Note: the PDK is modified. The flow below ran on IHP SG13G2 with a modified .lib file, in which the cells' delays, pin capacitances and power were randomly rescaled. The results are therefore not those of the original IHP SG13G2. The other PDK files (.lef, .gds, wire RC) are unchanged.

--- src/rtl/gray_pkg.sv ---
// Shared constants and helpers for the Gray-to-binary arbiter.
// Includes a width-agnostic g2b reference function.
package gray_pkg;

    localparam int DEF_NREQ  = 4;
    localparam int DEF_WIDTH = 4;

    localparam logic [1:0] ST_IDLE = 2'd0;
    localparam logic [1:0] ST_CONV = 2'd1;
    localparam logic [1:0] ST_DONE = 2'd2;

    // Zero-extended inputs convert correctly for any width up to 32.
    function automatic logic [31:0] g2b(input logic [31:0] g);
        logic [31:0] b;
        b[31] = g[31];
        for (int k = 30; k >= 0; k--) begin
            b[k] = b[k+1] ^ g[k];
        end
        return b;
    endfunction

endpackage

--- src/rtl/gray_convert_arbiter_core.sv ---
// Combinational Gray-to-binary converter.
// Each binary bit is the XOR of all Gray bits at or above it.
module gray2bin_core #(
    parameter int WIDTH = 4
) (
    input  logic [WIDTH-1:0] i_gray,
    output logic [WIDTH-1:0] o_bin
);

    for (genvar k = 0; k < WIDTH; k++) begin : g_bit
        assign o_bin[k] = ^i_gray[WIDTH-1:k];
    end

endmodule

--- src/rtl/gray_convert_arbiter.sv ---
// Round-robin arbiter sharing one Gray-to-binary converter.
// Grant, convert, and release take three clocks per request.
module gray_convert_arbiter
    import gray_pkg::*;
#(
    parameter int NREQ  = DEF_NREQ,
    parameter int WIDTH = DEF_WIDTH,
    parameter int IDW   = $clog2(NREQ)
) (
    input  logic                  clk,
    input  logic                  rst,
    input  logic [NREQ-1:0]       req,
    input  logic [NREQ*WIDTH-1:0] gray_in,
    output logic [NREQ-1:0]       gnt,
    output logic [WIDTH-1:0]      bin_out,
    output logic [IDW-1:0]        bin_id,
    output logic                  bin_valid,
    output logic                  busy
);

    logic [1:0]       r_state;
    logic [IDW-1:0]   r_ptr;
    logic [WIDTH-1:0] r_gray_q;
    logic [IDW-1:0]   r_id_q;
    logic [NREQ-1:0]  r_gnt;
    logic [WIDTH-1:0] r_bin;
    logic [IDW-1:0]   r_bin_id;
    logic             r_bin_valid;

    logic             w_any;
    logic [IDW-1:0]   w_win;
    logic [IDW-1:0]   w_idx;
    logic [WIDTH-1:0] w_sel;
    logic [WIDTH-1:0] w_bin;
    logic [IDW-1:0]   w_ptr_nxt;

    // Search upward from the pointer for the first active request.
    always_comb begin
        w_any = 1'b0;
        w_win = '0;
        w_idx = r_ptr;
        for (int off = 0; off < NREQ; off++) begin
            if (!w_any && req[w_idx]) begin
                w_any = 1'b1;
                w_win = w_idx;
            end
            w_idx = (w_idx == IDW'(NREQ - 1)) ? '0 : w_idx + IDW'(1);
        end
    end

    // Select the winner's operand and compute the next pointer.
    always_comb begin
        w_sel = '0;
        for (int i = 0; i < NREQ; i++) begin
            if (w_win == IDW'(i)) begin
                w_sel = gray_in[i*WIDTH +: WIDTH];
            end
        end
        w_ptr_nxt = (w_win == IDW'(NREQ - 1)) ? '0 : w_win + IDW'(1);
    end

    gray2bin_core #(
        .WIDTH (WIDTH)
    ) u_core (
        .i_gray (r_gray_q),
        .o_bin  (w_bin)
    );

    // Sequencer FSM: arbitrate in IDLE, publish in CONV, retire in DONE.
    always_ff @(posedge clk) begin
        if (rst) begin
            r_state     <= ST_IDLE;
            r_ptr       <= '0;
            r_gray_q    <= '0;
            r_id_q      <= '0;
            r_gnt       <= '0;
            r_bin       <= '0;
            r_bin_id    <= '0;
            r_bin_valid <= 1'b0;
        end else begin
            unique case (r_state)
                ST_IDLE: begin
                    if (w_any) begin
                        r_gnt    <= NREQ'(1) << w_win;
                        r_gray_q <= w_sel;
                        r_id_q   <= w_win;
                        r_ptr    <= w_ptr_nxt;
                        r_state  <= ST_CONV;
                    end
                end
                ST_CONV: begin
                    r_gnt       <= '0;
                    r_bin       <= w_bin;
                    r_bin_id    <= r_id_q;
                    r_bin_valid <= 1'b1;
                    r_state     <= ST_DONE;
                end
                ST_DONE: begin
                    r_bin_valid <= 1'b0;
                    r_state     <= ST_IDLE;
                end
                default: begin
                    r_state <= ST_IDLE;
                end
            endcase
        end
    end

    assign gnt       = r_gnt;
    assign bin_out   = r_bin;
    assign bin_id    = r_bin_id;
    assign bin_valid = r_bin_valid;
    assign busy      = (r_state != ST_IDLE);

endmodule
--- config.mk ---
export PLATFORM = ihp-sg13g2
export DESIGN_NAME = gray_convert_arbiter
export DESIGN_NICKNAME = d
export VERILOG_FILES = /design/src/rtl/gray_pkg.sv /design/src/rtl/gray_convert_arbiter_core.sv /design/src/rtl/gray_convert_arbiter.sv
export SDC_FILE = /design/constraint.sdc
export NUM_CORES = 1
export LEC_CHECK = 0
export ABC_AREA = 1
export BUFFER_PORTS_ARGS = -buffer_cell sg13g2_buf_2
export CAP_MARGIN = 20
export CORE_MARGIN = 20
export CORE_UTILIZATION = 49
export DETAILED_ROUTE_END_ITERATION = 7
export HOLD_SLACK_MARGIN = 0.12
export LIB_FILES = /design/modified/sg13g2_stdcell_typ_1p20V_25C.lib
export PLACE_DENSITY = 0.77
export SYNTH_ARGS = -nofsm -noshare
export SYNTH_HDL_FRONTEND = slang
export SYNTH_SLANG_ARGS = --single-unit
--- constraint.sdc ---
create_clock -name clk -period 2 [get_ports clk]
set_input_delay 0.3 -clock clk [delete_from_list [all_inputs] [get_ports clk]]
set_output_delay 0.3 -clock clk [all_outputs]
set_load 0.02 [all_outputs]
--- ihp-sg13g2_excerpts/config.mk ---
# Excerpt of ihp-sg13g2/config.mk
# The design's config.mk overrides what is set with ?=.
export DONT_USE_CELLS += \
sg13g2_lgcp_1 \
sg13g2_sighold \
sg13g2_slgcp_1 \
sg13g2_dfrbp_2
export IO_PLACER_V ?= Metal2
export IO_PLACER_H ?= Metal3
export CORE_MARGIN ?= 17.5
export PLACE_DENSITY ?= 0.65
export MIN_ROUTING_LAYER    ?= Metal2
export MAX_ROUTING_LAYER    ?= Metal5
--- ihp-sg13g2_excerpts/tech.lef ---
# Excerpt of ihp-sg13g2/lef/sg13g2_tech.lef
LAYER Metal1
  TYPE ROUTING ;
  DIRECTION HORIZONTAL ;
  PITCH 0.42 ;
  WIDTH 0.16 ;
END Metal1
LAYER Metal2
  TYPE ROUTING ;
  DIRECTION VERTICAL ;
  PITCH 0.48 ;
  WIDTH 0.20 ;
END Metal2
LAYER Metal3
  TYPE ROUTING ;
  DIRECTION HORIZONTAL ;
  PITCH 0.42 ;
  WIDTH 0.20 ;
END Metal3
LAYER Metal4
  TYPE ROUTING ;
  DIRECTION VERTICAL ;
  PITCH 0.48 ;
  WIDTH 0.20 ;
END Metal4
LAYER Metal5
  TYPE ROUTING ;
  DIRECTION HORIZONTAL ;
  PITCH 0.42 ;
  WIDTH 0.20 ;
END Metal5
# Excerpt of ihp-sg13g2/lef/sg13g2_stdcell.lef
SITE CoreSite
  CLASS CORE ;
  SIZE 0.48 BY 3.78 ;
END CoreSite
--- ihp-sg13g2_excerpts/setRC.tcl ---
# Excerpt of ihp-sg13g2/setRC.tcl
# kohm/um and pF/um, for estimates until the routed wires are extracted.
set_layer_rc -layer Metal2 -resistance 2.53519E-03 -capacitance 1.69121E-04
set_layer_rc -layer Metal3 -resistance 1.54329E-03 -capacitance 1.82832E-04
set_layer_rc -layer Metal4 -resistance 6.31424E-04 -capacitance 1.66454E-04
set_layer_rc -layer Metal5 -resistance 6.84051E-04 -capacitance 8.57431E-05
set_wire_rc -signal -resistance 2.07259E-03 -capacitance 1.73072E-04
set_wire_rc -clock -resistance 2.48603E-03 -capacitance 1.44812E-04
--- ihp-sg13g2_excerpts/modified/cells.lib ---
/* Modified .lib (not the original IHP SG13G2 values) */
/* Excerpt of the modified library that the flow read. It holds, for a selection of cell families,
   the type with the most instances after synthesis of run 1. It also covers part of the worst setup
   path after layout of run 1. Some of that path's arcs have their delay table, with only the index
   points near the path's slews and loads. Where several tables fit an arc's edges, the slowest sets
   its delay; tables that set no delay on this path are left out. The other tables are samples, cut
   to their first index points. Other cells, attributes and tables are omitted. */
/* /design/modified/sg13g2_stdcell_typ_1p20V_25C.lib (modified) */
library (sg13g2_stdcell_typ_1p20V_25C) {
  delay_model : table_lookup;
  capacitive_load_unit (1,pf);
  leakage_power_unit : "1pW";
  time_unit : "1ns";
  voltage_unit : "1V";
  input_threshold_pct_fall : 50;
  input_threshold_pct_rise : 50;
  nom_voltage : 1.2;
  output_threshold_pct_fall : 50;
  output_threshold_pct_rise : 50;
  slew_lower_threshold_pct_fall : 20;
  slew_lower_threshold_pct_rise : 20;
  slew_upper_threshold_pct_fall : 80;
  slew_upper_threshold_pct_rise : 80;
  power_lut_template (POWER_7x7ds1) {
    variable_1 : input_transition_time;
    variable_2 : total_output_net_capacitance;
  }
  lu_table_template (TIMING_DELAY_7x7ds1) {
    variable_1 : input_net_transition;
    variable_2 : total_output_net_capacitance;
  }
  power_lut_template (passive_POWER_7x1ds1) {
    variable_1 : input_transition_time;
  }
  cell (sg13g2_a21oi_1) {
    area : 9.072;
    cell_leakage_power : 74.41;
    pin (Y) {
      direction : "output";
      function : "!((A1*A2)+B1)";
      timing () {
        related_pin : "A1";
        timing_sense : negative_unate;
        timing_type : combinational;
        cell_rise (TIMING_DELAY_7x7ds1) {
          index_1 ("0.0186, 0.0966, 0.174");
          index_2 ("0.001, 0.0234, 0.039");
          values ( \
            "0.0830311, 0.316304, 0.475663", \
            "0.128587, 0.373757, 0.533866", \
            "0.153524, 0.42206, 0.584206" \
          );
        }
      }
    }
    pin (A1) {
      direction : "input";
      capacitance : 0.00301392;
    }
    pin (A2) {
      direction : "input";
      capacitance : 0.00304949;
    }
    pin (B1) {
      direction : "input";
      capacitance : 0.00287829;
    }
  }
  cell (sg13g2_and2_1) {
    area : 9.072;
    cell_leakage_power : 75.6855;
    pin (X) {
      direction : "output";
      function : "(A*B)";
      timing () {
        related_pin : "A";
        timing_sense : positive_unate;
        timing_type : combinational;
        cell_rise (TIMING_DELAY_7x7ds1) {
          index_1 ("0.174, 0.3294");
          index_2 ("0.001, 0.0234, 0.039");
          values ( \
            "0.151906, 0.241548, 0.297241", \
            "0.189822, 0.283168, 0.33855" \
          );
        }
      }
    }
    pin (A) {
      direction : "input";
      capacitance : 0.00211032;
    }
    pin (B) {
      direction : "input";
      capacitance : 0.00210498;
    }
  }
  cell (sg13g2_buf_2) {
    area : 9.072;
    pin (X) {
      direction : "output";
      function : "A";
      timing () {
        related_pin : "A";
        timing_sense : positive_unate;
        timing_type : combinational;
        cell_fall (TIMING_DELAY_7x7ds1) {
          index_1 ("0.0966, 0.174");
          index_2 ("0.001, 0.0468");
          values ( \
            "0.177138, 0.291471", \
            "0.220551, 0.338351" \
          );
        }
      }
    }
    pin (A) {
      direction : "input";
      capacitance : 0.00311692;
    }
  }
  cell (sg13g2_buf_8) {
    area : 23.5872;
    cell_leakage_power : 429.468;
    pin (X) {
      direction : "output";
      function : "A";
    }
    pin (A) {
      direction : "input";
      capacitance : 0.0101933;
    }
  }
  cell (sg13g2_dfrbpq_1) {
    area : 48.9888;
    cell_leakage_power : 265.468;
    pin (Q) {
      direction : "output";
      function : "IQ";
    }
    pin (CLK) {
      direction : "input";
      capacitance : 0.00279738;
      internal_power () {
        rise_power (passive_POWER_7x1ds1) {
          index_1 ("0.0186, 0.0966");
          values ( \
            "0.00994212, 0.00959445" \
          );
        }
      }
    }
    pin (D) {
      direction : "input";
      capacitance : 0.00143382;
    }
    pin (RESET_B) {
      direction : "input";
      capacitance : 0.00513753;
    }
    ff (IQ,IQN) {
      clear : "RESET_B'";
      clocked_on : "CLK";
      next_state : "D";
    }
  }
  cell (sg13g2_dfrbpq_2) {
    area : 50.8032;
    pin (Q) {
      direction : "output";
      function : "IQ";
      timing () {
        related_pin : "CLK";
        timing_sense : non_unate;
        timing_type : rising_edge;
        cell_rise (TIMING_DELAY_7x7ds1) {
          index_1 ("0.0966, 0.174");
          index_2 ("0.001, 0.0468, 0.078");
          values ( \
            "0.21733, 0.293392, 0.33953", \
            "0.244558, 0.320603, 0.366697" \
          );
        }
      }
    }
    pin (CLK) {
      direction : "input";
      capacitance : 0.00280685;
    }
    pin (D) {
      direction : "input";
      capacitance : 0.00143751;
    }
    pin (RESET_B) {
      direction : "input";
      capacitance : 0.00518203;
    }
    ff (IQ,IQN) {
      clear : "RESET_B'";
      clocked_on : "CLK";
      next_state : "D";
    }
  }
  cell (sg13g2_inv_1) {
    area : 5.4432;
    cell_leakage_power : 32.1316;
    pin (Y) {
      direction : "output";
      function : "!(A)";
      internal_power () {
        related_pin : "A";
        rise_power (POWER_7x7ds1) {
          index_1 ("0.0186, 0.0966");
          index_2 ("0.001, 0.0234");
          values ( \
            "0.00162466, 0.00208921", \
            "0.00162417, 0.00183061" \
          );
        }
      }
    }
    pin (A) {
      direction : "input";
      capacitance : 0.00243733;
    }
  }
  cell (sg13g2_inv_2) {
    area : 7.2576;
    pin (Y) {
      direction : "output";
      function : "!(A)";
      timing () {
        related_pin : "A";
        timing_sense : negative_unate;
        timing_type : combinational;
        cell_rise (TIMING_DELAY_7x7ds1) {
          index_1 ("0.0186, 0.0966");
          index_2 ("0.001, 0.0468");
          values ( \
            "0.0221734, 0.104535", \
            "0.0417427, 0.157128" \
          );
        }
      }
    }
    pin (A) {
      direction : "input";
      capacitance : 0.00482365;
    }
  }
  cell (sg13g2_nand2_1) {
    area : 7.2576;
    cell_leakage_power : 49.5598;
    pin (Y) {
      direction : "output";
      function : "!(A*B)";
      timing () {
        related_pin : "A";
        timing_sense : negative_unate;
        timing_type : combinational;
        cell_rise (TIMING_DELAY_7x7ds1) {
          index_1 ("0.0186, 0.0966, 0.174");
          index_2 ("0.001, 0.0234");
          values ( \
            "0.0379391, 0.145057", \
            "0.0729884, 0.216287", \
            "0.0904794, 0.272724" \
          );
        }
      }
    }
    pin (A) {
      direction : "input";
      capacitance : 0.00294365;
    }
    pin (B) {
      direction : "input";
      capacitance : 0.00303768;
    }
  }
  cell (sg13g2_nor2_2) {
    area : 10.8864;
    cell_leakage_power : 76.2961;
    pin (Y) {
      direction : "output";
      function : "!(A+B)";
      timing () {
        related_pin : "B";
        timing_sense : negative_unate;
        timing_type : combinational;
        cell_fall (TIMING_DELAY_7x7ds1) {
          index_1 ("0.0186, 0.0966, 0.174");
          index_2 ("0.001, 0.0234");
          values ( \
            "0.0280551, 0.0676068", \
            "0.0548593, 0.123611", \
            "0.0689862, 0.160267" \
          );
        }
      }
    }
    pin (A) {
      direction : "input";
      capacitance : 0.00638365;
    }
    pin (B) {
      direction : "input";
      capacitance : 0.00616475;
    }
  }
  cell (sg13g2_o21ai_1) {
    area : 9.072;
    cell_leakage_power : 70.9184;
    pin (Y) {
      direction : "output";
      function : "!((A1+A2)*B1)";
      timing () {
        related_pin : "B1";
        timing_sense : negative_unate;
        timing_type : combinational;
        when : "(!A1 * A2)";
        cell_fall (TIMING_DELAY_7x7ds1) {
          index_1 ("0.0186, 0.0966, 0.174");
          index_2 ("0.001, 0.0234");
          values ( \
            "0.0369443, 0.151759", \
            "0.0620956, 0.199535", \
            "0.0754514, 0.240376" \
          );
        }
      }
      internal_power () {
        related_pin : "B1";
        rise_power (POWER_7x7ds1) {
          index_1 ("0.0186, 0.0966, 0.174");
          index_2 ("0.001, 0.0234, 0.039");
          values ( \
            "0.00155353, 0.00202463, 0.00201764", \
            "0.00141284, 0.00180812, 0.00184387", \
            "0.00154886, 0.00167542, 0.0018005" \
          );
        }
      }
    }
    pin (A1) {
      direction : "input";
      capacitance : 0.00266352;
    }
    pin (A2) {
      direction : "input";
      capacitance : 0.00263907;
    }
    pin (B1) {
      direction : "input";
      capacitance : 0.00253561;
    }
  }
  cell (sg13g2_tiehi) {
    area : 7.2576;
    cell_leakage_power : 51.0982;
    pin (L_HI) {
      direction : "output";
      function : "1";
    }
  }
  cell (sg13g2_xnor2_1) {
    area : 14.5152;
    cell_leakage_power : 138.285;
    pin (Y) {
      direction : "output";
      function : "!(A^B)";
      timing () {
        related_pin : "A";
        timing_sense : non_unate;
        timing_type : combinational;
        cell_rise (TIMING_DELAY_7x7ds1) {
          index_1 ("0.0186, 0.0966");
          index_2 ("0.001, 0.0234");
          values ( \
            "0.0527642, 0.180823", \
            "0.0794797, 0.212026" \
          );
        }
      }
    }
    pin (A) {
      direction : "input";
      capacitance : 0.00444121;
    }
    pin (B) {
      direction : "input";
      capacitance : 0.00401976;
    }
  }
}
The following results are with the modified .lib, not the original.
Word-level counts from Yosys, hierarchy flattened:

Cells that the tools add are included.

* register bits after elaboration: 21
* bits of input ports: 22
* ROM bits: 0
* RAM bits: 0
* memories: 0
* bits in latches: 0
* output and inout port bits: 12

* shifts and indexed selects: 1
* add/sub/neg operators: 4
* bitwise logic cells: 0
* equality and inequality tests: 9
* reductions and logical operators: 16
* div/mod/pow operators: 0
* multiplexer cells: 29
* $mul: 0
* $lt $le $gt $ge: 4

Operators by type and width (number)
* $mux W4: 5
* $mux W2: 9
* $eq A2 B2 Y1 const B: 6
* $lt A2 B3 Y1 const B: 4
* $add A2 B1 Y2 const B: 4
* $bmux W1 S2: 4
* $mux W1: 8
* $pmux W4 S2: 1
* $reduce_bool A2 Y1: 3
* $eq A2 B1 Y1 const B: 2
* $logic_not A2 Y1: 2
* $pmux W2 S2: 1
* $reduce_and A2 Y1: 2
* $reduce_xor A4 Y1: 1
* $shl A1 B2 Y4 const A: 1
* $logic_and A1 B1 Y1: 3
* $logic_not A1 Y1: 3
* $reduce_xor A3 Y1: 1
* $ne A2 B2 Y1 const B: 1
* $pmux W1 S2: 1
* $reduce_xor A2 Y1: 1

Longest topological paths before layout:

Gate-level depths: netlist of run 1.

* word-level depth: 17
* depth in mapped cells: 14
* depth with buffers taken out: 13

Cells and area by module:

From an unflattened synthesis of run 1, not the netlist that was laid out.

* cell total of the unflattened synthesis: 175
* area total of the unflattened synthesis: 2286.1 sq um

Modules (own cells, without submodules)
* gray_convert_arbiter: cells each 168, area an instance 2219.0 sq um, seq. area each 1028.8 sq um, instances 1
* gray2bin_core: cells each 7, area an instance 67.1 sq um, seq. area each 0.0 sq um, instances 1

Worst setup path after synthesis of run 1:

OpenSTA, ideal clock, no wires.

* path kind: register to register
* from: register r_ptr[0]
* to: register r_gray_q[1]
* setup time: 0.132 ns
* path buffers: 1
* arrival: 1.717 ns
* data required time: 1.868 ns
* setup slack: 0.151 ns
* stages on the path, launching flop included: 12
* cell sequence: dfrbpq_1 > nor2_1 > inv_1 > o21ai_1 > o21ai_1 > o21ai_1 > o21ai_1 > buf_4 > nand2_2 > o21ai_1 > nor3_2 > nor2_2

* word-level cells in the longest chain between the ends: 17

Ends and longest elaborated chain
* start: declaration: line gray_convert_arbiter.sv:22 `logic [IDW-1:0] r_ptr;`
* start signal: assignment: line gray_convert_arbiter.sv:87 `r_ptr <= w_ptr_nxt;`
* branches (longest 17 deep; another with $add A2 B1 Y2)
* end signal: assignment: line gray_convert_arbiter.sv:85 `r_gray_q <= w_sel;`
* end: declaration: line gray_convert_arbiter.sv:23 `logic [WIDTH-1:0] r_gray_q;`

Parallel ways; which one is timed is not known. The select of a mux whose other input is x is not followed.
A chain may end at the register's enable or synchronous reset.

Final worst setup path of run 1:

* from: register r_ptr[0]
* to: register r_gray_q[2]

The elaborated chain is that of the path after synthesis.

Cells and area after synthesis of run 1, for the excerpt's cell types:

Cells by type
* o21ai_1: number 37, area of all instances 335.7 sq um
* inv_1: number 35, area of all instances 190.5 sq um
* dfrbpq_1: number 21, area of all instances 1028.8 sq um
* nand2_1: number 19, area of all instances 137.9 sq um
* nor2_2: number 10, area of all instances 108.9 sq um
* and2_1: number 5, area of all instances 45.4 sq um
* xnor2_1: number 4, area of all instances 58.1 sq um
* a21oi_1: number 4, area of all instances 36.3 sq um
* buf_8: number 1, area of all instances 23.6 sq um
* buf_2: number 1, area of all instances 9.1 sq um
* tiehi: number 1, area of all instances 7.3 sq um
* other types (12): number 32, area of all instances 330.2 sq um
* all cells: number 170, area of all instances 2311.5 sq um

Slew, load and delay along the final worst setup path of run 1:

Extracted parasitics: loads include the wires, and delays are computed at the effective capacitance, not at the whole load.

* path kind: register to register
* clock arrival at the launching flip-flop: 0.3665 ns

Arc by arc
* dfrbpq_2: arc CLK -> Q, edge in and out rise -> rise, input wire delay 0.0000 ns, input transition 0.1123 ns, load 0.0495 pF, cell delay 0.3023 ns, output arrival 0.6688 ns
* nor2_2: arc B -> Y, edge in and out rise -> fall, input wire delay 0.0011 ns, input transition 0.1140 ns, load 0.0057 pF, cell delay 0.0736 ns, output arrival 0.7436 ns
* inv_2: arc A -> Y, edge in and out fall -> rise, input wire delay 0.0000 ns, input transition 0.0470 ns, load 0.0031 pF, cell delay 0.0336 ns, output arrival 0.7772 ns
* o21ai_1: arc B1 -> Y, edge in and out rise -> fall, input wire delay 0.0000 ns, input transition 0.0240 ns, load 0.0114 pF, cell delay 0.0929 ns, output arrival 0.8701 ns
* o21ai_1: arc A2 -> Y, edge in and out fall -> rise, input wire delay 0.0002 ns, input transition 0.1027 ns, load 0.0304 pF, cell delay 0.3661 ns, output arrival 1.2364 ns
* nor2b_2: arc B_N -> Y, edge in and out rise -> rise, input wire delay 0.0003 ns, input transition 0.3901 ns, load 0.0037 pF, cell delay 0.2796 ns, output arrival 1.5164 ns
* o21ai_1: arc A1 -> Y, edge in and out rise -> fall, input wire delay 0.0000 ns, input transition 0.0799 ns, load 0.0119 pF, cell delay 0.1414 ns, output arrival 1.6578 ns
* buf_2: arc A -> X, edge in and out fall -> fall, input wire delay 0.0002 ns, input transition 0.1152 ns, load 0.0255 pF, cell delay 0.2491 ns, output arrival 1.9070 ns
* nor2_2: arc B -> Y, edge in and out fall -> rise, input wire delay 0.0002 ns, input transition 0.0960 ns, load 0.0280 pF, cell delay 0.2084 ns, output arrival 2.1156 ns
* and2_1: arc A -> X, edge in and out rise -> rise, input wire delay 0.0005 ns, input transition 0.1908 ns, load 0.0097 pF, cell delay 0.1911 ns, output arrival 2.3072 ns
* nor3_2: arc C -> Y, edge in and out rise -> fall, input wire delay 0.0001 ns, input transition 0.0702 ns, load 0.0074 pF, cell delay 0.0652 ns, output arrival 2.3725 ns
* nor2_2: arc B -> Y, edge in and out fall -> rise, input wire delay 0.0001 ns, input transition 0.0699 ns, load 0.0033 pF, cell delay 0.0746 ns, output arrival 2.4472 ns

* arrival: 2.4472 ns
* data required time: 2.2532 ns
* setup slack: -0.1941 ns

The following results are with the modified .lib, not the original.
==> flow_metrics.env, run 1 <==
export IMPL_crit_family="simple AND/OR/NAND/NOR gates"
export IMPL_p_total_mw=1.82
export IMPL_setup_ws_ps=-194
export IMPL_start_util_pct=52.8
export IMPL_netlist_area_sq_um=2310
export IMPL_grt_max_degree=9
export IMPL_vias=1267
export IMPL_detail_route_antenna_nets=0
export IMPL_holdCritPathClass="in -> reg"
export IMPL_drv_fanout=0
export IMPL_core_rowCount=17
export IMPL_cp_slowest_stage_delay_ps=370
export IMPL_path_buf_inv=2
export IMPL_diodes=0
export IMPL_placed_cell_area_sq_um=2840
export IMPL_synthCells=170
export IMPL_via_per_inst=5.05
export IMPL_worstRegToRegCells=11
export IMPL_grt_pass1_wl_mm=7.72
export IMPL_crit_path_top_delay_cell="o21ai_1"
export IMPL_rsz0062_at_grt="yes"
export IMPL_violations="negative setup slack"
export IMPL_clockBufferDepth=2
export IMPL_r2r_start="r_ptr[0]"
export IMPL_synth_flop_cell="dfrbpq_1"
export IMPL_grt_usage_pct=5.72
export IMPL_min_period_ps=2190
export IMPL_required_ps=2250
export IMPL_ys_types=23
export IMPL_insertion_delay_ps=390
export IMPL_dieHeight_microns=109
export IMPL_power_leakage_nw=76.3
export IMPL_hpwl_mm=3.79
export IMPL_wl_mm=4.73
export IMPL_htreeDepth=2
export IMPL_hold_violations=0
export IMPL_yosysMostFrequentCell="o21ai_1"
export IMPL_synth_yosys_seq_area_share_pct=44.5
export IMPL_stdcell_area_sq_um=3020
export IMPL_root_buffer="buf_2"
export IMPL_gp_congestion=0.586
export IMPL_taps=0
export IMPL_timing_final_crit_share_pct=110
export IMPL_cts_tree="done"
export IMPL_io_buffers=33
export IMPL_avgSynthCellArea_sq_um=13.6
export IMPL_drt_iter0_markers=53
export IMPL_grt_busiest_layer="Metal2"
export IMPL_crit_path_end="r_gray_q[2]"
export IMPL_grt_util_metal4_pct=0.161
export IMPL_setup_viol=10
export IMPL_cts_buffers=5
export IMPL_hold_worst_slack_ps=225
export IMPL_yosys_top_cells_area="dfrbpq_1 (45%), o21ai_1 (15%), inv_1 (8.2%)"
export IMPL_yosys_warnings=1
export IMPL_synth_top_cell_by_area="dfrbpq_1"
export IMPL_relSlewSlack_pct=84.4
export IMPL_synth_commonest_cells="o21ai_1 (37), inv_1 (35), dfrbpq_1 (21), nand2_1 (19), nor2_2 (10)"
export IMPL_synthToLayoutAreaGrowth_pct=30.5
export IMPL_vdd_drop_max_v=0.00486
export IMPL_wl_per_cell_microns=18.8
export IMPL_nNetsFinal=272
export IMPL_metal3_usage_pct=8.42
export IMPL_grt_pass1_vias=1319
export IMPL_worst_pin_slew_ps=390
export IMPL_drtPass1Iterations=4
export IMPL_finClkSkew_ps=19.1
export IMPL_status="finished with violations"
export IMPL_filler_cell_count=224
export IMPL_drc_errors=0
export IMPL_grt_overflow_total=0
export IMPL_timing_max_cap_violations=0
export IMPL_netlist_area_leader_share_pct=44.5
export IMPL_critPathLaunch="r_ptr[0]"
export IMPL_coreArea_sq_um=4380
export IMPL_cp_max_fo=8
export IMPL_path_clk_slew_ps=130
export IMPL_die_width_microns=109
export IMPL_critical_path_arrival_ps=2450
export IMPL_crit_chain="nor2_2 -> inv_2 -> o21ai_1 -> o21ai_1 -> nor2b_2 -> o21ai_1 -> buf_2 -> nor2_2 -> and2_1 -> nor3_2 -> nor2_2"
export IMPL_use_metal2_pct=15.2
export IMPL_cp_depth=11
export IMPL_drive_gt1_share_pct=29.9
export IMPL_powerDensity_nw_per_um2=602
export IMPL_clock_sinks=21
export IMPL_ios=34
export IMPL_grt_antenna_before_repair=0
export IMPL_die_area_sq_um=11800
export IMPL_r2r_slack_ps=-190
export IMPL_r2r_end="r_gray_q[2]"
export IMPL_drv_slew=0
export IMPL_crit_path_end_kind="register"
export IMPL_ys_ff_latch=21
export IMPL_critical_path_class="reg -> reg"
export IMPL_timing_fmax_mhz=456
export IMPL_critPathLaunchType="register"
[sequential cells by signal, summed over array words and instances, names as in the netlist]
register	cells
r_gray_q	4
r_id_q	2
bin_out	4
gnt	4
bin_id	2
bin_valid	1
r_ptr	2
r_state	2
[cell type report]
class / count / area, sq um / share of cell area (%)
multi-input cells: 109 / 1070 / 35.4
flip-flops and latches: 21 / 1030 / 34.2
repair buffers: 56 / 486 / 16.1
inverters: 36 / 207 / 6.86
tie cells: 21 / 152 / 5.05
clock buffers: 8 / 72.6 / 2.41
[logic make-up (layout without fill, tap and decap cells)]
kind of cell | after synthesis | in the layout | synth area share (%)
simple gates | 61 | 61 | 24.1
buf+inv | 39 | 100 | 10.8
flops | 21 | 21 | 44.5
xor+xnor | 4 | 4 | 2.51
other cells | 1 | 21 | 0.314
compound gates | 44 | 44 | 17.8
[through the flow]
| step | TNS (ps) | worst slack [ps] | instances | util, % |
|---|---|---|---|---|
| 3_3_place_gp | -1630 | -249 | 238 | 64.9 |
| 6_report | -1390 | -194 | 251 | 68.8 |
| 3_5_place_dp | -2970 | -345 | 238 | 64.9 |
| 5_1_grt | -3320 | -365 | 251 | 68.8 |
| 2_1_floorplan | 0 | 151 | 190 | - |
| 4_1_cts | -942 | -162 | 248 | 67.8 |
[report_power, final]
part / total (mW) / internal (mW) / switching [mW]
Combinational: 0.927 / 0.372 / 0.555
Clock: 0.163 / 0.0690 / 0.0944
Sequential: 0.725 / 0.669 / 0.0568
Total: 1.82 / 1.11 / 0.706
[cells in the final DEF (no fill, tap or decap)]
master	instances
a21o_1	2
a21oi_1	2
a21oi_2	3
and2_1	5
buf_1	20
buf_2	43
buf_8	1
dfrbpq_1	20
dfrbpq_2	1
inv_1	32
inv_2	3
inv_4	1
nand2_1	17
nand2_2	4
nand2b_1	1
nand3_1	6
nor2_1	8
nor2_2	11
nor2b_2	2
nor3_1	1
nor3_2	6
o21ai_1	37
tiehi	21
xnor2_1	4
[timing repair]
item,4_1_cts,5_1_grt
pin swaps,12,18
setup buffers,2,3
hold buffers,0,0
cloned,0,0
setup endpoints to repair,12,12
resized for setup,6,7
[worst min path at each step]
stage              start   endpoint  cells past startpoint
6_report             rst   r_ptr[1]                      2
5_1_grt              rst   r_ptr[1]                      2
4_1_cts              rst   r_ptr[1]                      2
3_5_place_dp   bin_id[1]  bin_id[1]                      2
3_3_place_gp   bin_id[1]  bin_id[1]                      2
2_1_floorplan  r_id_q[0]  bin_id[0]                      2
[layer usage]
| layer | up-vias | wire [microns] |
|---|---|---|
| Metal1 | 689 | - |
| Metal2 | 548 | 2650 |
| Metal3 | 30 | 1960 |
| Metal4 | 0 | 122 |
| Metal5 | - | 0 |
Note: power is estimated with default switching activity, not from simulation.
==> run 2, diff against run 1 <==
--- a/config.mk
+++ b/config.mk
@@ -9,11 +9,11 @@
 export BUFFER_PORTS_ARGS = -buffer_cell sg13g2_buf_2
 export CAP_MARGIN = 20
 export CORE_MARGIN = 20
-export CORE_UTILIZATION = 49
+export CORE_UTILIZATION = 54
 export DETAILED_ROUTE_END_ITERATION = 7
 export HOLD_SLACK_MARGIN = 0.12
 export LIB_FILES = /design/modified/sg13g2_stdcell_typ_1p20V_25C.lib
-export PLACE_DENSITY = 0.77
+export PLACE_DENSITY = 0.81
 export SYNTH_ARGS = -nofsm -noshare
 export SYNTH_HDL_FRONTEND = slang
 export SYNTH_SLANG_ARGS = --single-unit
==> constraint.sdc (replaced) <==
create_clock -name clk -period 2.4 [get_ports clk]
set_input_delay 0.36 -clock clk [delete_from_list [all_inputs] [get_ports clk]]
set_output_delay 0.36 -clock clk [all_outputs]
set_load 0.02 [all_outputs]
The following results are with the modified .lib, not the original.
==> flow_metrics.env, run 2 (synthesis results as in run 1) <==
export IMPL_cp_slowest_stage_delay_ps=330
export IMPL_holdCritPathClass="in -> reg"
export IMPL_fin_tns_setup_ps=0
export IMPL_drv_slew=0
export IMPL_htreeDepth=2
export IMPL_insertion_delay_ps=400
export IMPL_root_buffer="buf_2"
export IMPL_cts_buffers=5
export IMPL_io_buffers=33
export IMPL_cp_max_fo=8
export IMPL_wl_mm=4.79
export IMPL_dpl_worst_slack_ps=-103
export IMPL_hold_violations=0
export IMPL_detail_route_antenna_nets=0
export IMPL_diodes=0
export IMPL_timing_final_crit_share_pct=96.7
export IMPL_drc_errors=0
export IMPL_rsz0062_at_grt="yes"
export IMPL_status="complete, no violations"
export IMPL_coreArea_sq_um=3920
export IMPL_finClkSkew_ps=16.9
export IMPL_setup_viol=0
export IMPL_die_width_microns=105
export IMPL_drt_iter0_markers=96
export IMPL_nNetsFinal=256
export IMPL_cts_tree="done"
export IMPL_postCtsHoldBufs=0
export IMPL_multi_input_area_sq_um=1030
export IMPL_drive_gt1_share_pct=27.7
export IMPL_min_period_ps=2320
export IMPL_filler_cell_count=204
export IMPL_clockBufferDepth=2
export IMPL_crit_path_top_delay_cell="o21ai_1"
export IMPL_ios=34
export IMPL_path_clk_slew_ps=140
export IMPL_grt_overflow_total=0
export IMPL_regArea_sq_um=1030
export IMPL_critPathLaunchType="register"
export IMPL_critical_path_arrival_ps=2600
export IMPL_grt_pass1_wl_mm=7.37
export IMPL_taps=0
export IMPL_powerDensity_nw_per_um2=491
export IMPL_hpwl_mm=3.77
export IMPL_core_rowCount=16
export IMPL_crit_top_cell="o21ai_1"
export IMPL_grt_antenna_before_repair=0
export IMPL_crit_chain="nor2_1 -> inv_1 -> o21ai_1 -> o21ai_1 -> o21ai_1 -> o21ai_1 -> buf_2 -> nand2_1 -> o21ai_1 -> nor3_2 -> nor2b_2"
export IMPL_start_util_pct=59.0
export IMPL_drv_fanout=0
export IMPL_worst_pin_slew_ps=449
export IMPL_grt_usage_pct=6.21
export IMPL_timing_max_cap_violations=0
export IMPL_grt_pass1_vias=1239
export IMPL_timing_fmax_mhz=431
export IMPL_crit_path_end_kind="register"
export IMPL_final_common_cell="buf_2"
export IMPL_gp_congestion=0.595
export IMPL_relSlewSlack_pct=82.1
export IMPL_final_core_util_pct=72.6
export IMPL_setup_ws_ps=78.8
export IMPL_wl_per_cell_microns=20.4
export IMPL_via_per_inst=5.29
export IMPL_vias=1244
export IMPL_grt_max_degree=9
export IMPL_critical_path_class="reg -> reg"
export IMPL_die_area_sq_um=11100
export IMPL_power_leakage_nw=59.1
export IMPL_required_ps=2680
export IMPL_dieHeight_microns=105
export IMPL_clock_sinks=21
export IMPL_vdd_drop_max_v=0.00461
export IMPL_final_cell_mix="buf_2 (42), o21ai_1 (37), inv_1 (34), tiehi (21), dfrbpq_1 (20)"
export IMPL_hold_worst_slack_ps=267
export IMPL_drtPass1Iterations=4
export IMPL_synthToLayoutAreaGrowth_pct=23.1
-- run 2: final timing paths --
path	from	to	slack [ps]	cells after the start
worst max-delay path	r_ptr[0]	r_gray_q[0]	80	11
worst min-delay path	rst	r_ptr[1]	270	2
worst max register to register	r_ptr[0]	r_gray_q[0]	80	11
worst min register to register	bin_out[1]	bin_out[1]	360	2
-- run 2: power by group --
part	internal [mW]	switching (mW)
combinational	0.238	0.417
clock	0.0574	0.0798
sequential	0.557	0.0486
-- run 2: metrics by stage --
stage | power [mW] | instance area [sq um] | std cells
final | 1.40 | 2840 | 235
after global routing | 1.50 | 2840 | 235
after CTS | 1.37 | 2810 | 232
after detailed placement | 1.24 | 2740 | 224
after global placement | 1.21 | 2740 | 224
after floorplan | 1.12 | 2460 | 190
-- run 2: layout make-up --
| class | count | share of cell area (%) |
|---|---|---|
| clock buffer | 8 | 2.55 |
| multi-input combinational | 109 | 36.4 |
| inverter | 36 | 7.14 |
| sequential | 21 | 36.2 |
| timing repair buffer | 40 | 12.4 |
| tie | 21 | 5.36 |
-- run 2: metal layers --
layer | routed length [microns] | share of wire [%] | vias up | track usage [%]
Metal1 | - | - | 655 | -
Metal2 | 2480 | 52 | 543 | 16.4
Metal3 | 2070 | 43 | 46 | 9.40
Metal4 | 235 | 4.9 | 0 | 0
Metal5 | 0 | 0 | - | 0
-- run 2: critical path, delay by kind of cell (launching register included) --
family / cells / cell delay (ps)
buffers and inverters: 2 / 370
AOI/OAI and AO/OA: 5 / 1080
DFF: 1 / 300
and+or+nand+nor: 4 / 460
-- run 2: repair_timing --
item / CTS / global route
gates resized for setup: 0 / 4
setup buffers: 0 / 3
endpoints found under the setup margin: 0 / 8
hold endpoints to repair: 0 / 0
==> run 3, diff against run 2 <==
--- a/config.mk
+++ b/config.mk
@@ -5,15 +5,14 @@
 export SDC_FILE = /design/constraint.sdc
 export NUM_CORES = 1
 export LEC_CHECK = 0
-export ABC_AREA = 1
 export BUFFER_PORTS_ARGS = -buffer_cell sg13g2_buf_2
 export CAP_MARGIN = 20
-export CORE_MARGIN = 20
-export CORE_UTILIZATION = 54
+export CORE_AREA = 20 20 83 86
 export DETAILED_ROUTE_END_ITERATION = 7
+export DIE_AREA = 0 0 103 106
 export HOLD_SLACK_MARGIN = 0.12
 export LIB_FILES = /design/modified/sg13g2_stdcell_typ_1p20V_25C.lib
-export PLACE_DENSITY = 0.81
+export PLACE_DENSITY = 0.84
 export SYNTH_ARGS = -nofsm -noshare
 export SYNTH_HDL_FRONTEND = slang
 export SYNTH_SLANG_ARGS = --single-unit
==> constraint.sdc (replaced) <==
create_clock -name clk -period 2.91 [get_ports clk]
set_input_delay 0.4365 -clock clk [delete_from_list [all_inputs] [get_ports clk]]
set_output_delay 0.4365 -clock clk [all_outputs]
set_load 0.02 [all_outputs]
The following results are with the modified .lib, not the original.
==> flow_metrics.env, run 3 <==
export IMPL_timing_max_cap_violations=0
export IMPL_htreeDepth=2
export IMPL_cp_max_fo=8
export IMPL_vias=1151
export IMPL_clockBufferDepth=2
export IMPL_final_cell_count_no_fill=208
export IMPL_yosysMostFrequentCell="nand2_1"
export IMPL_grt_usage_pct=5.65
export IMPL_wl_metal3_mm=1.76
export IMPL_postCtsHoldBufs=0
export IMPL_timing_final_crit_share_pct=72.1
export IMPL_drc_errors=0
export IMPL_diodes=0
export IMPL_grt_max_degree=9
export IMPL_drv_fanout=0
export IMPL_min_path_cells=2
export IMPL_min_period_ps=2100
export IMPL_synthToLayoutAreaGrowth_pct=23.3
export IMPL_r2r_start="r_ptr[0]"
export IMPL_die_width_microns=103
export IMPL_grt_pass1_wl_mm=6.70
export IMPL_drive_gt1_share_pct=22.1
export IMPL_status="complete, no violations"
export IMPL_critPathLaunchType="register"
export IMPL_hpwl_mm=3.50
export IMPL_synth_flop_cell="dfrbpq_1"
export IMPL_cts_tree="done"
export IMPL_fin_tns_setup_ps=0
export IMPL_start_util_pct=57.8
export IMPL_synthCells=147
export IMPL_power_leakage_nw=58.7
export IMPL_insertion_delay_ps=410
export IMPL_crit_path_end_kind="register"
export IMPL_drt_iter0_markers=67
export IMPL_crit_family="compound AO/OA/AOI/OAI gates"
export IMPL_synth_yosys_seq_area_share_pct=47.2
export IMPL_final_common_cell="buf_2"
export IMPL_avgSynthCellArea_sq_um=14.8
export IMPL_ios=34
export IMPL_drtPass1Iterations=4
export IMPL_io_buffers=33
export IMPL_hold_start="rst"
export IMPL_cts_setup_buffers=0
export IMPL_powerDensity_nw_per_um2=238
export IMPL_cp_slowest_stage_delay_ps=570
export IMPL_critPathLaunch="r_ptr[0]"
export IMPL_root_buffer="buf_2"
export IMPL_timing_fmax_mhz=477
export IMPL_setup_ws_ps=813
export IMPL_path_clk_slew_ps=130
export IMPL_routed_wl_metal4_microns=108
export IMPL_nNetsFinal=229
export IMPL_metal2_length_mm=2.32
export IMPL_finClkSkew_ps=14.6
export IMPL_detail_route_antenna_nets=0
export IMPL_setup_viol=0
export IMPL_holdCritPathClass="in -> reg"
export IMPL_relSlewSlack_pct=74.5
export IMPL_final_cell_mix="buf_2 (41), nand2_1 (22), dfrbpq_1 (21), tiehi (21), a21oi_1 (16)"
export IMPL_clock_sinks=21
export IMPL_hold_worst_slack_ps=277
export IMPL_wl_per_cell_microns=20.2
export IMPL_cp_depth=6
export IMPL_crit_chain="nor2b_2 -> a221oi_1 -> buf_1 -> a21oi_1 -> o21ai_1 -> nand3b_1"
export IMPL_dpl_worst_slack_ps=476
export IMPL_final_core_util_pct=71.3
export IMPL_netlist_area_leader_share_pct=47.2
export IMPL_synth_commonest_cells="nand2_1 (22), dfrbpq_1 (21), a21oi_1 (16), o21ai_1 (15), inv_1 (10)"
export IMPL_yosys_warnings=1
export IMPL_cts_resized=0
export IMPL_drv_slew=0
export IMPL_ys_ff_latch=21
export IMPL_via_per_inst=5.53
export IMPL_grt_antenna_before_repair=0
export IMPL_hold_violations=0
export IMPL_path_buf_inv=1
export IMPL_crit_path_top_delay_cell="a221oi_1"
export IMPL_gp_congestion=0.565
export IMPL_coreArea_sq_um=3770
export IMPL_worstRegToRegCells=6
export IMPL_vdd_drop_max_v=0.00142
export IMPL_grt_pass1_vias=1122
export IMPL_dpl_cell_count=200
export IMPL_yosys_top_cells_area="dfrbpq_1 (47%), nand2_1 (7.3%), a21oi_1 (6.7%)"
export IMPL_dieHeight_microns=106
export IMPL_rsz0062_at_grt="no"
export IMPL_synth_top_cell_by_area="dfrbpq_1"
export IMPL_required_ps=3190
export IMPL_worst_pin_slew_ps=638
export IMPL_taps=0
export IMPL_die_area_sq_um=10900
export IMPL_filler_cell_count=203
export IMPL_core_rowCount=16
export IMPL_wl_mm=4.19
export IMPL_cts_buffers=5
export IMPL_critical_path_class="reg -> reg"
export IMPL_grt_overflow_total=0
export IMPL_ys_types=27
export IMPL_netlist_area_sq_um=2180
export IMPL_critical_path_arrival_ps=2380
run 3: cell count changes in the layout (fill, tap and decap cells not counted), moves of 5 or more:
cell / previous run / this run
inv_1: 34 / 10
o21ai_1: 37 / 15
a21oi_1: 4 / 16
nor2_2: 10 / 0
a221oi_1: 0 / 7
nand2_1: 17 / 22
run 3: kinds of logic (layout without fill, tap and decap cells):
kind of cell | Yosys count | in the layout | share of synthesized area [%]
AO/OA/AOI/OAI | 40 | 40 | 18.5
XOR/XNOR | 4 | 4 | 2.66
buffers and inverters | 17 | 58 | 5.24
flip-flops | 21 | 21 | 47.2
other | 1 | 21 | 0.333
AND/OR/NAND/NOR | 64 | 64 | 26.0
run 3: final timing paths:
check / to / slack (ps)
max: r_gray_q[3] / 810
min: r_id_q[1] / 280
max reg2reg: r_gray_q[3] / 810
min reg2reg: gnt[2] / 360
run 3: metal layers:
layer	global-route usage [%]	up-vias	share of wire, %
Metal1	-	623	-
Metal2	15.5	509	55
Metal3	8.20	19	42
Metal4	0	0	2.6
Metal5	0	-	0
run 3: layout make-up:
| class | instances | area (sq um) | area share [%] |
|---|---|---|---|
| inverter | 13 | 76.2 | 2.83 |
| clock buffer | 8 | 72.6 | 2.70 |
| tie | 21 | 152 | 5.67 |
| timing repair buffer | 37 | 328 | 12.2 |
| sequential | 21 | 1030 | 38.3 |
| multi-input combinational | 108 | 1030 | 38.3 |
run 3: where the power goes:
group / internal, mW / switching [mW] / total (mW)
clock: 0.0473 / 0.0649 / 0.112
sequential: 0.383 / 0.0151 / 0.398
combinational: 0.0554 / 0.0755 / 0.131
total: 0.485 / 0.156 / 0.641
run 3: per-stage QoR:
stage,area (sq um),total power [mW]
floorplan,2330,0.499
global placement,2620,0.533
detailed placement,2620,0.539
CTS,2690,0.644
global route,2690,0.674
finish,2690,0.641
